==> src/rtl/multicycle_ctrl.sv <==
// multicycle_ctrl: multicycle FSM control unit for the 8-bit CPU; define MULTICYCLE_CTRL_MEM_WAIT_EN for mem_ready handshake with timeout.
// Opcode[3:0]: 0 add,1 addi,2 sub,3 subi,4 slt,5 slti,6 sra,7 sll,8 nand,9 lw,10 sw,11 beq,12 bne,13 blt,14 jump,15 hlt.
module multicycle_ctrl #(
  parameter int OPCODE_W    = 4,
  parameter int ALUOP_W     = 4,
  parameter int MEM_TIMEOUT = 15
) (
  input  logic                clk,
  input  logic                rst_n,
  input  logic [OPCODE_W-1:0] Opcode,
  input  logic                alu_zero,
  input  logic                alu_lt,
  input  logic                mem_ready,
  input  logic                resume,
  output logic [ALUOP_W-1:0]  ALUOp,
  output logic                MemRead,
  output logic                MemWrite,
  output logic                RegWrite,
  output logic                PCWrite,
  output logic                IRWrite,
  output logic                MemToReg,
  output logic [1:0]          PCSrc,
  output logic                halted,
  output logic                illegal_op,
  output logic                bus_error,
  output logic                retire
);
  typedef enum logic [2:0] {
    S_RESET, S_FETCH, S_EXEC, S_MEM_RD, S_MEM_WR, S_WB, S_BRANCH, S_HALT
  } state_t;
  localparam logic [3:0] OP_SUB = 4'd2, OP_SUBI = 4'd3, OP_SLT = 4'd4, OP_SLTI = 4'd5,
                         OP_SRA = 4'd6, OP_SLL = 4'd7, OP_NAND = 4'd8, OP_LW = 4'd9,
                         OP_SW = 4'd10, OP_BEQ = 4'd11, OP_BNE = 4'd12, OP_BLT = 4'd13,
                         OP_JMP = 4'd14, OP_HLT = 4'd15;
  if (OPCODE_W < 4 || ALUOP_W < 4 || MEM_TIMEOUT < 1) begin : g_bad_param
    $error("multicycle_ctrl: OPCODE_W/ALUOP_W must be >= 4 and MEM_TIMEOUT >= 1");
  end
  state_t     state, exec_nxt;
  logic [3:0] op, lop, exec_alu;
  logic       zf, lf, bad, rdy, tmo, taken;
  assign op  = Opcode[3:0];
  assign bad = (Opcode >> 4) != '0;
`ifdef MULTICYCLE_CTRL_MEM_WAIT_EN
  localparam int CW = $clog2(MEM_TIMEOUT + 1);
  logic [CW-1:0] cnt;
  logic          mem_st;
  assign rdy    = mem_ready;
  assign mem_st = state inside {S_FETCH, S_MEM_RD, S_MEM_WR};
  // completion on the last allowed cycle beats the timeout
  assign tmo    = mem_st && !mem_ready && cnt == CW'(MEM_TIMEOUT - 1);
  always_ff @(posedge clk)
    if (!rst_n) begin
      cnt       <= '0;
      bus_error <= 1'b0;
    end else begin
      cnt       <= (mem_st && !mem_ready && !tmo) ? cnt + 1'b1 : '0;
      bus_error <= bus_error | tmo;
    end
`else
  assign rdy       = mem_ready | 1'b1;
  assign tmo       = 1'b0;
  assign bus_error = 1'b0;
`endif
  always_comb begin
    exec_alu = 4'd0;
    case (op)
      OP_SUB, OP_SUBI:         exec_alu = 4'd1;
      OP_SLT, OP_SLTI, OP_BLT: exec_alu = 4'd14;
      OP_SRA:                  exec_alu = 4'd5;
      OP_SLL:                  exec_alu = 4'd4;
      OP_NAND:                 exec_alu = 4'd12;
      OP_BEQ, OP_BNE:          exec_alu = 4'd15;
      default:                 exec_alu = 4'd0;
    endcase
  end
  assign exec_nxt = op == OP_LW ? S_MEM_RD :
                    op == OP_SW ? S_MEM_WR :
                    op == OP_HLT ? S_HALT :
                    (op >= OP_BEQ && op <= OP_JMP) ? S_BRANCH : S_WB;
  always_ff @(posedge clk)
    if (!rst_n) begin
      state      <= S_RESET;
      illegal_op <= 1'b0;
      lop        <= '0;
      zf         <= 1'b0;
      lf         <= 1'b0;
    end else if (tmo) begin
      state <= S_HALT;
    end else begin
      case (state)
        S_RESET:  state <= S_FETCH;
        S_FETCH:  if (rdy) state <= S_EXEC;
        S_EXEC: begin
          lop        <= op;
          zf         <= alu_zero;
          lf         <= alu_lt;
          illegal_op <= illegal_op | bad;
          state      <= bad ? S_HALT : exec_nxt;
        end
        S_MEM_RD: if (rdy) state <= S_WB;
        S_MEM_WR: if (rdy) state <= S_FETCH;
        S_HALT:   if (resume) state <= S_FETCH;
        default:  state <= S_FETCH;
      endcase
    end
  assign taken    = lop == OP_BEQ ? zf : lop == OP_BNE ? !zf : lf;
  assign ALUOp    = (state == S_EXEC && !bad) ? ALUOP_W'(exec_alu) : '0;
  assign MemRead  = state == S_FETCH || state == S_MEM_RD;
  assign MemWrite = state == S_MEM_WR;
  assign IRWrite  = state == S_FETCH && rdy;
  assign RegWrite = state == S_WB;
  assign MemToReg = state == S_MEM_RD || (state == S_WB && lop == OP_LW);
  assign retire   = state == S_WB || state == S_BRANCH || (state == S_MEM_WR && rdy);
  assign PCWrite  = retire;
  assign PCSrc    = state != S_BRANCH ? 2'd0 : lop == OP_JMP ? 2'd2 : {1'b0, taken};
  assign halted   = state == S_HALT;
endmodule

==> config.mk <==
export PLATFORM = ihp-sg13g2
export DESIGN_NAME = multicycle_ctrl
export DESIGN_NICKNAME = d
export VERILOG_FILES = /design/src/rtl/multicycle_ctrl.sv
export SDC_FILE = /design/constraint.sdc
export NUM_CORES = 1
export LEC_CHECK = 0
export ABC_AREA = 1
export ABC_CLOCK_PERIOD_IN_PS = 1400
export BUFFER_PORTS_ARGS = -buffer_cell sg13g2_buf_4
export CORE_AREA = 30 30 93 96
export CTS_CLUSTER_DIAMETER = 120
export DETAILED_ROUTE_END_ITERATION = 8
export DIE_AREA = 0 0 123 126
export GPL_TIMING_DRIVEN = 0
export SKIP_CTS_REPAIR_TIMING = 1
export SYNTH_ARGS = -nofsm -noshare
export SYNTH_HDL_FRONTEND = slang
export SYNTH_SLANG_ARGS = --single-unit
==> constraint.sdc <==
create_clock -name clk -period 1.4 [get_ports clk]
set_input_delay 0.28 -clock clk [delete_from_list [all_inputs] [get_ports clk]]
set_output_delay 0.28 -clock clk [all_outputs]
set_load 0.005 [all_outputs]
==> metrics.txt, run 1 <==
Leak 0.154 uW; critical path's slowest cell dfrbpq_1; IO Port Bufs 22; Worst Hold Class in2reg; Place WS 0.253 ns; Final Skew 0.00499 ns; largest area contributor in the netlist dfrbpq_1; DR DRC count 0; CTS Root Cell buf_2; Rows 17; vias post-DR 667; final setup TNS 0 ns; WL Metal3 1090 um; Netlist cell types 17; Metal2 WL 1490 um; Metal3 usage 3.47%; Final ANT Viol Nets 0; Num Clock Sinks 9; Most Crowded Layer GR Metal2; first-pass GRT wire length 4060 um; unrepaired setup endpoints after global routing no; drt total wl 2600 um; flops & latches, synth 9; outcome complete, no violations; Metal4 Track Usage GR 0%; GR Layer Usage Metal2 6.33%; Setup Crit Path Kind reg2out; crit-path most repeated cell buf_4; CP Cell Sequence nor2_2, nand2_2, buf_4, buf_1, nor3_2, buf_4; CP Buf/Inv Count 3; max-cap violations 0; Cell Area, Synth 0.00120 sq mm; number of DRC markers in iteration 0 43; Die W 123 um; DIE AREA 0.0155 sq mm; final hold vios 0; First-pass DRT Iterations 4; Worst R2R Path Depth 6; Final period util 93.0%; Die Span Y 126 um; Core Region 0.00401 sq mm; total track usage 2.36%; Pwr Total 593 uW; Critical Path Sink Type output port; Worst Setup EP ALUOp[0]; via count of the first global-routing pass 684; CP delay by family, top buffers and inverters; GPL Wtd Cong 0.516; r2r endpoint zf; cts bufs inserted 3; data arrival time of the critical path 1.02 ns; Yosys top cell area share 36.7%; n_taps 0; vias per cell 4.83; Metal4 Wirelength 19 um; Slew Limit Fails 0; Mapped Avg Cell Area 11.8 sq um; Initial Util 30.0%; Power Density 364 mW/mm^2; clock period minus final worst setup slack 1.30 ns; # diodes 0; grt ovf 0; Longest Clk Path Bufs 2; TritonCTS clock tree built; share of cells above drive strength 1 27.5%; Yosys Warn Count 1; mean routed wirelength per cell 18.9 um; WP depth 6; main area contributors after synthesis dfrbpq_1 (37%), nand2_1 (11%), nor2_1 (8.4%); actual slew at the worst max-slew pin 0.173 ns; Max FO, Critical Path 8; Fmax 0.768 GHz; internal reg-to-reg setup slack 0.47 ns; Setup violations, final 0; post-route setup slack 0.0981 ns; register area share after synthesis 36.7%; max-fanout violation count 0; Layout area overhead 35.4%; Slew HR 93.1%; Ports 26; largest net degree at the start of global routing 9; initial antenna violation count 0; H-tree lvl count 1; Clk Latency, worst-skew pair 0.15 ns; Synth Instances 102; CP Launch Point state[0]; Crit path required time 1.12 ns; Max IR drop VDD 9150 uV; Clock transition at path regs 0.05 ns; Startpoint Class flop; RR Startpoint state[0]; hpwl dp 2330 um; Fillers 274; nets 149; Max stage delay on crit path 0.24 ns
## metrics by stage
stage               utilization (%)  instances  cell area [sq um]  hold slack [ns]
floorplan                         -        111               1270            0.265
global placement               39.6        133               1590            0.281
detailed placement             39.8        134               1590            0.284
CTS                            40.6        138               1630            0.285
global route                   40.6        138               1630            0.283
finish                         40.6        138               1630            0.290
## report_power, final
part	switching [uW]	internal (uW)	total, uW
combinational	57.1	52.7	110
clock	51.9	44.6	96.7
sequential	14.6	372	386
## synth_stat cells
library cell / count
nand2_2: 2
tiehi: 1
inv_2: 2
dfrbpq_1: 9
nor2_1: 14
tielo: 1
nor3_1: 3
nand2_1: 19
nor3_2: 3
o21ai_1: 7
nor2_2: 4
nor2b_1: 3
a21oi_1: 11
buf_4: 1
nand3_1: 6
inv_1: 13
buf_1: 3
## metal layers
| layer | part of all wire (%) | up-vias |
|---|---|---|
| Metal1 | - | 386 |
| Metal2 | 57 | 279 |
| Metal3 | 42 | 2 |
| Metal4 | 0.73 | 0 |
| Metal5 | 0 | - |
## cell usage in the layout, fill, tap and decap left out
| cell | instances |
|---|---|
| nand2_1 | 19 |
| nor3_2 | 3 |
| nor3_1 | 3 |
| dfrbpq_1 | 8 |
| a21oi_1 | 11 |
| nor2b_1 | 3 |
| tiehi | 9 |
| tielo | 2 |
| nor2_2 | 4 |
| nand3_1 | 6 |
| inv_2 | 2 |
| buf_4 | 23 |
| inv_1 | 14 |
| nand2_2 | 2 |
| dfrbpq_2 | 1 |
| o21ai_1 | 7 |
| buf_1 | 4 |
| nor2_1 | 14 |
| buf_2 | 3 |
## registers in the layout (all words and copies together) (netlist names)
name	cells
state	3
zf	1
lf	1
lop	4
## area by class of cell
cell class	instances	area, sq um	share of cell area [%]
Multi-Input combinational cell	72	626	38.4
Sequential cell	9	443	27.2
Clock inverter	1	5.44	0.334
Clock buffer	3	27.2	1.67
Timing Repair Buffer	23	327	20.0
Inverter	15	85.3	5.23
Tie cell	11	79.8	4.90
Buffer	4	36.3	2.23
## cells by family after synthesis
group / after synthesis / synth area share [%]
compound gates: 18 / 13.6
flops: 9 / 36.7
buf+inv: 19 / 10.1
other cells: 2 / 1.21
simple gates: 54 / 38.5
## worst min path at each step
stage	start	to	slack, ns	cells past startpoint
detailed placement	lf	lf	0.28	2
global route	rst_n	lf	0.28	3
CTS	rst_n	lf	0.28	3
global placement	lf	lf	0.28	2
finish	rst_n	lf	0.29	3
floorplan	lf	lf	0.26	2
## tightest hold or removal path: stages
cell and delay (ns):
buf_4 0.06, o21ai_1 0.04, a21oi_1 0.03
No activity file was read; power rests on OpenSTA's default activity.
==> inputs of run 2 (changes only) <==
CORE_AREA = 17 17 80 83   (was 30 30 93 96)
DIE_AREA = 0 0 97 100   (was 0 0 123 126)
GPL_ROUTABILITY_DRIVEN = 1   (was default)
==> metrics.txt, run 2 (synthesized netlist as in run 1, its figures left out) <==
Die W 97 um; Clk Latency, worst-skew pair 0.16 ns; outcome complete, no violations; Startpoint Class flop; IO Port Bufs 22; initial antenna violation count 0; sw power 130 uW; CP Cell Sequence nor2_2, nand2_2, buf_4, buf_2, nor3_2, buf_4; RR Startpoint state[0]; # diodes 0; Final Skew 0.00518 ns; crit-path most repeated cell buf_4; switch share 21.7%; Final period util 90.8%; n_taps 0; Worst R2R Path Depth 6; r2r endpoint zf; Clock transition at path regs 0.06 ns; first-pass GRT wire length 4220 um; Longest Clk Path Bufs 2; nets 149; Crit path required time 1.12 ns; DR DRC count 0; Ports 26; Critical Path Sink Type output port; Slew Limit Fails 0; mean routed wirelength per cell 17.7 um; max-cap violations 0; combinational fraction of design power 18.4%; H-tree lvl count 1; TritonCTS clock tree built; internal reg-to-reg setup slack 0.51 ns; via count of the first global-routing pass 723; cts bufs inserted 3; commonest non-fill, non-tap cell in the layout buf_4; Fmax 0.787 GHz; Final ANT Viol Nets 0; Leak 0.141 uW; Core Region 0.00377 sq mm; max-fanout violation count 0; Rows 16; Max FO, Critical Path 8; Slew HR 92.7%; final setup TNS 0 ns; Most flops, register lop; Initial Util 31.9%; total track usage 4.08%; Power Density 368 mW/mm^2; largest net degree at the start of global routing 9; unrepaired setup endpoints after global routing no; final hold vios 0; Max IR drop VDD 1840 uV; Num Clock Sinks 9; Die Span Y 100 um; Layout area overhead 35.6%; critical path's slowest cell dfrbpq_1; CTS Root Cell buf_2; vias post-DR 666; WHS Path Cells 3; share of cells above drive strength 1 28.3%; data arrival time of the critical path 0.99 ns; Setup violations, final 0; Fillers 245; First-pass DRT Iterations 5; Setup Crit Path Kind reg2out; vias per cell 4.83; drt total wl 2440 um; Reg power frac 64.4%; Int Power 469 uW; grt ovf 0; max reg flops 4; hpwl dp 2040 um; actual slew at the worst max-slew pin 0.183 ns; largest registers lop (4), state (3); clock share of power 17.2%; Max stage delay on crit path 0.25 ns; clock period minus final worst setup slack 1.27 ns; GPL Wtd Cong 0.500; hold path start rst_n; Worst Hold Class in2reg; Hold Path Sink lf; number of DRC markers in iteration 0 55; commonest cells after routing, fill and taps aside buf_4 (23), nand2_1 (19), inv_1 (14), nor2_1 (14), a21oi_1 (11); Final Util 43.2%; Pwr Total 600 uW; DIE AREA 0.00970 sq mm
## run 2: cell types whose count changed in the layout (fill, tap and decap cells not counted)
cell   before  now
buf_2       3    4
buf_1       4    3
## run 2: per-layer routing
metal / vias up / global-route usage, % / wire length [um]
Metal3: 4 / 5.62 / 993
Metal2: 275 / 11.6 / 1420
Metal1: 387 / - / -
Metal4: 0 / 0 / 27
Metal5: - / 0 / 0
## run 2: worst max-delay path, delay by kind of cell (launching register included)
family	cells	cell delay, ns
simple gates	3	0.26
flops	1	0.25
buf+inv	3	0.31
## run 2: worst max path at each step
stage	start	endpoint	slack, ns	depth (start not counted)
global route	state[0]	ALUOp[0]	0.03	6
CTS	state[2]	ALUOp[0]	0.06	6
global placement	Opcode[0]	ALUOp[3]	0.31	8
floorplan	Opcode[0]	ALUOp[3]	0.53	6
detailed placement	state[2]	ALUOp[0]	0.26	6
finish	state[0]	ALUOp[0]	0.13	6
## run 2: area by class of cell
class                   count  area (sq um)  area share, %
multi-input cells          72           626           38.4
clock inverters             1          5.44          0.334
inverters                  15          85.3           5.23
repair buffers             23           328           20.1
flip-flops and latches      9           443           27.1
clock buffers               3          27.2           1.67
tie cells                  11          79.8           4.89
plain buffers               4          36.3           2.22
## run 2: power by group through the flow
stage | Sequential, uW | Clock [uW] | Combinational (uW)
after global routing | 388 | 117 | 126
after detailed placement | 392 | 0 | 110
after floorplan | 388 | 0 | 57.9
after global placement | 391 | 0 | 107
final | 386 | 103 | 111
after CTS | 386 | 106 | 110
## run 2: through the flow
step / worst slack [ns] / hold WS (ns) / std cells / area [sq um]
2_1_floorplan: 0.531 / 0.265 / 111 / 1270
3_3_place_gp: 0.311 / 0.281 / 133 / 1590
3_5_place_dp: 0.260 / 0.287 / 134 / 1590
4_1_cts: 0.0617 / 0.275 / 138 / 1630
5_1_grt: 0.0259 / 0.273 / 138 / 1630
6_report: 0.129 / 0.282 / 138 / 1630
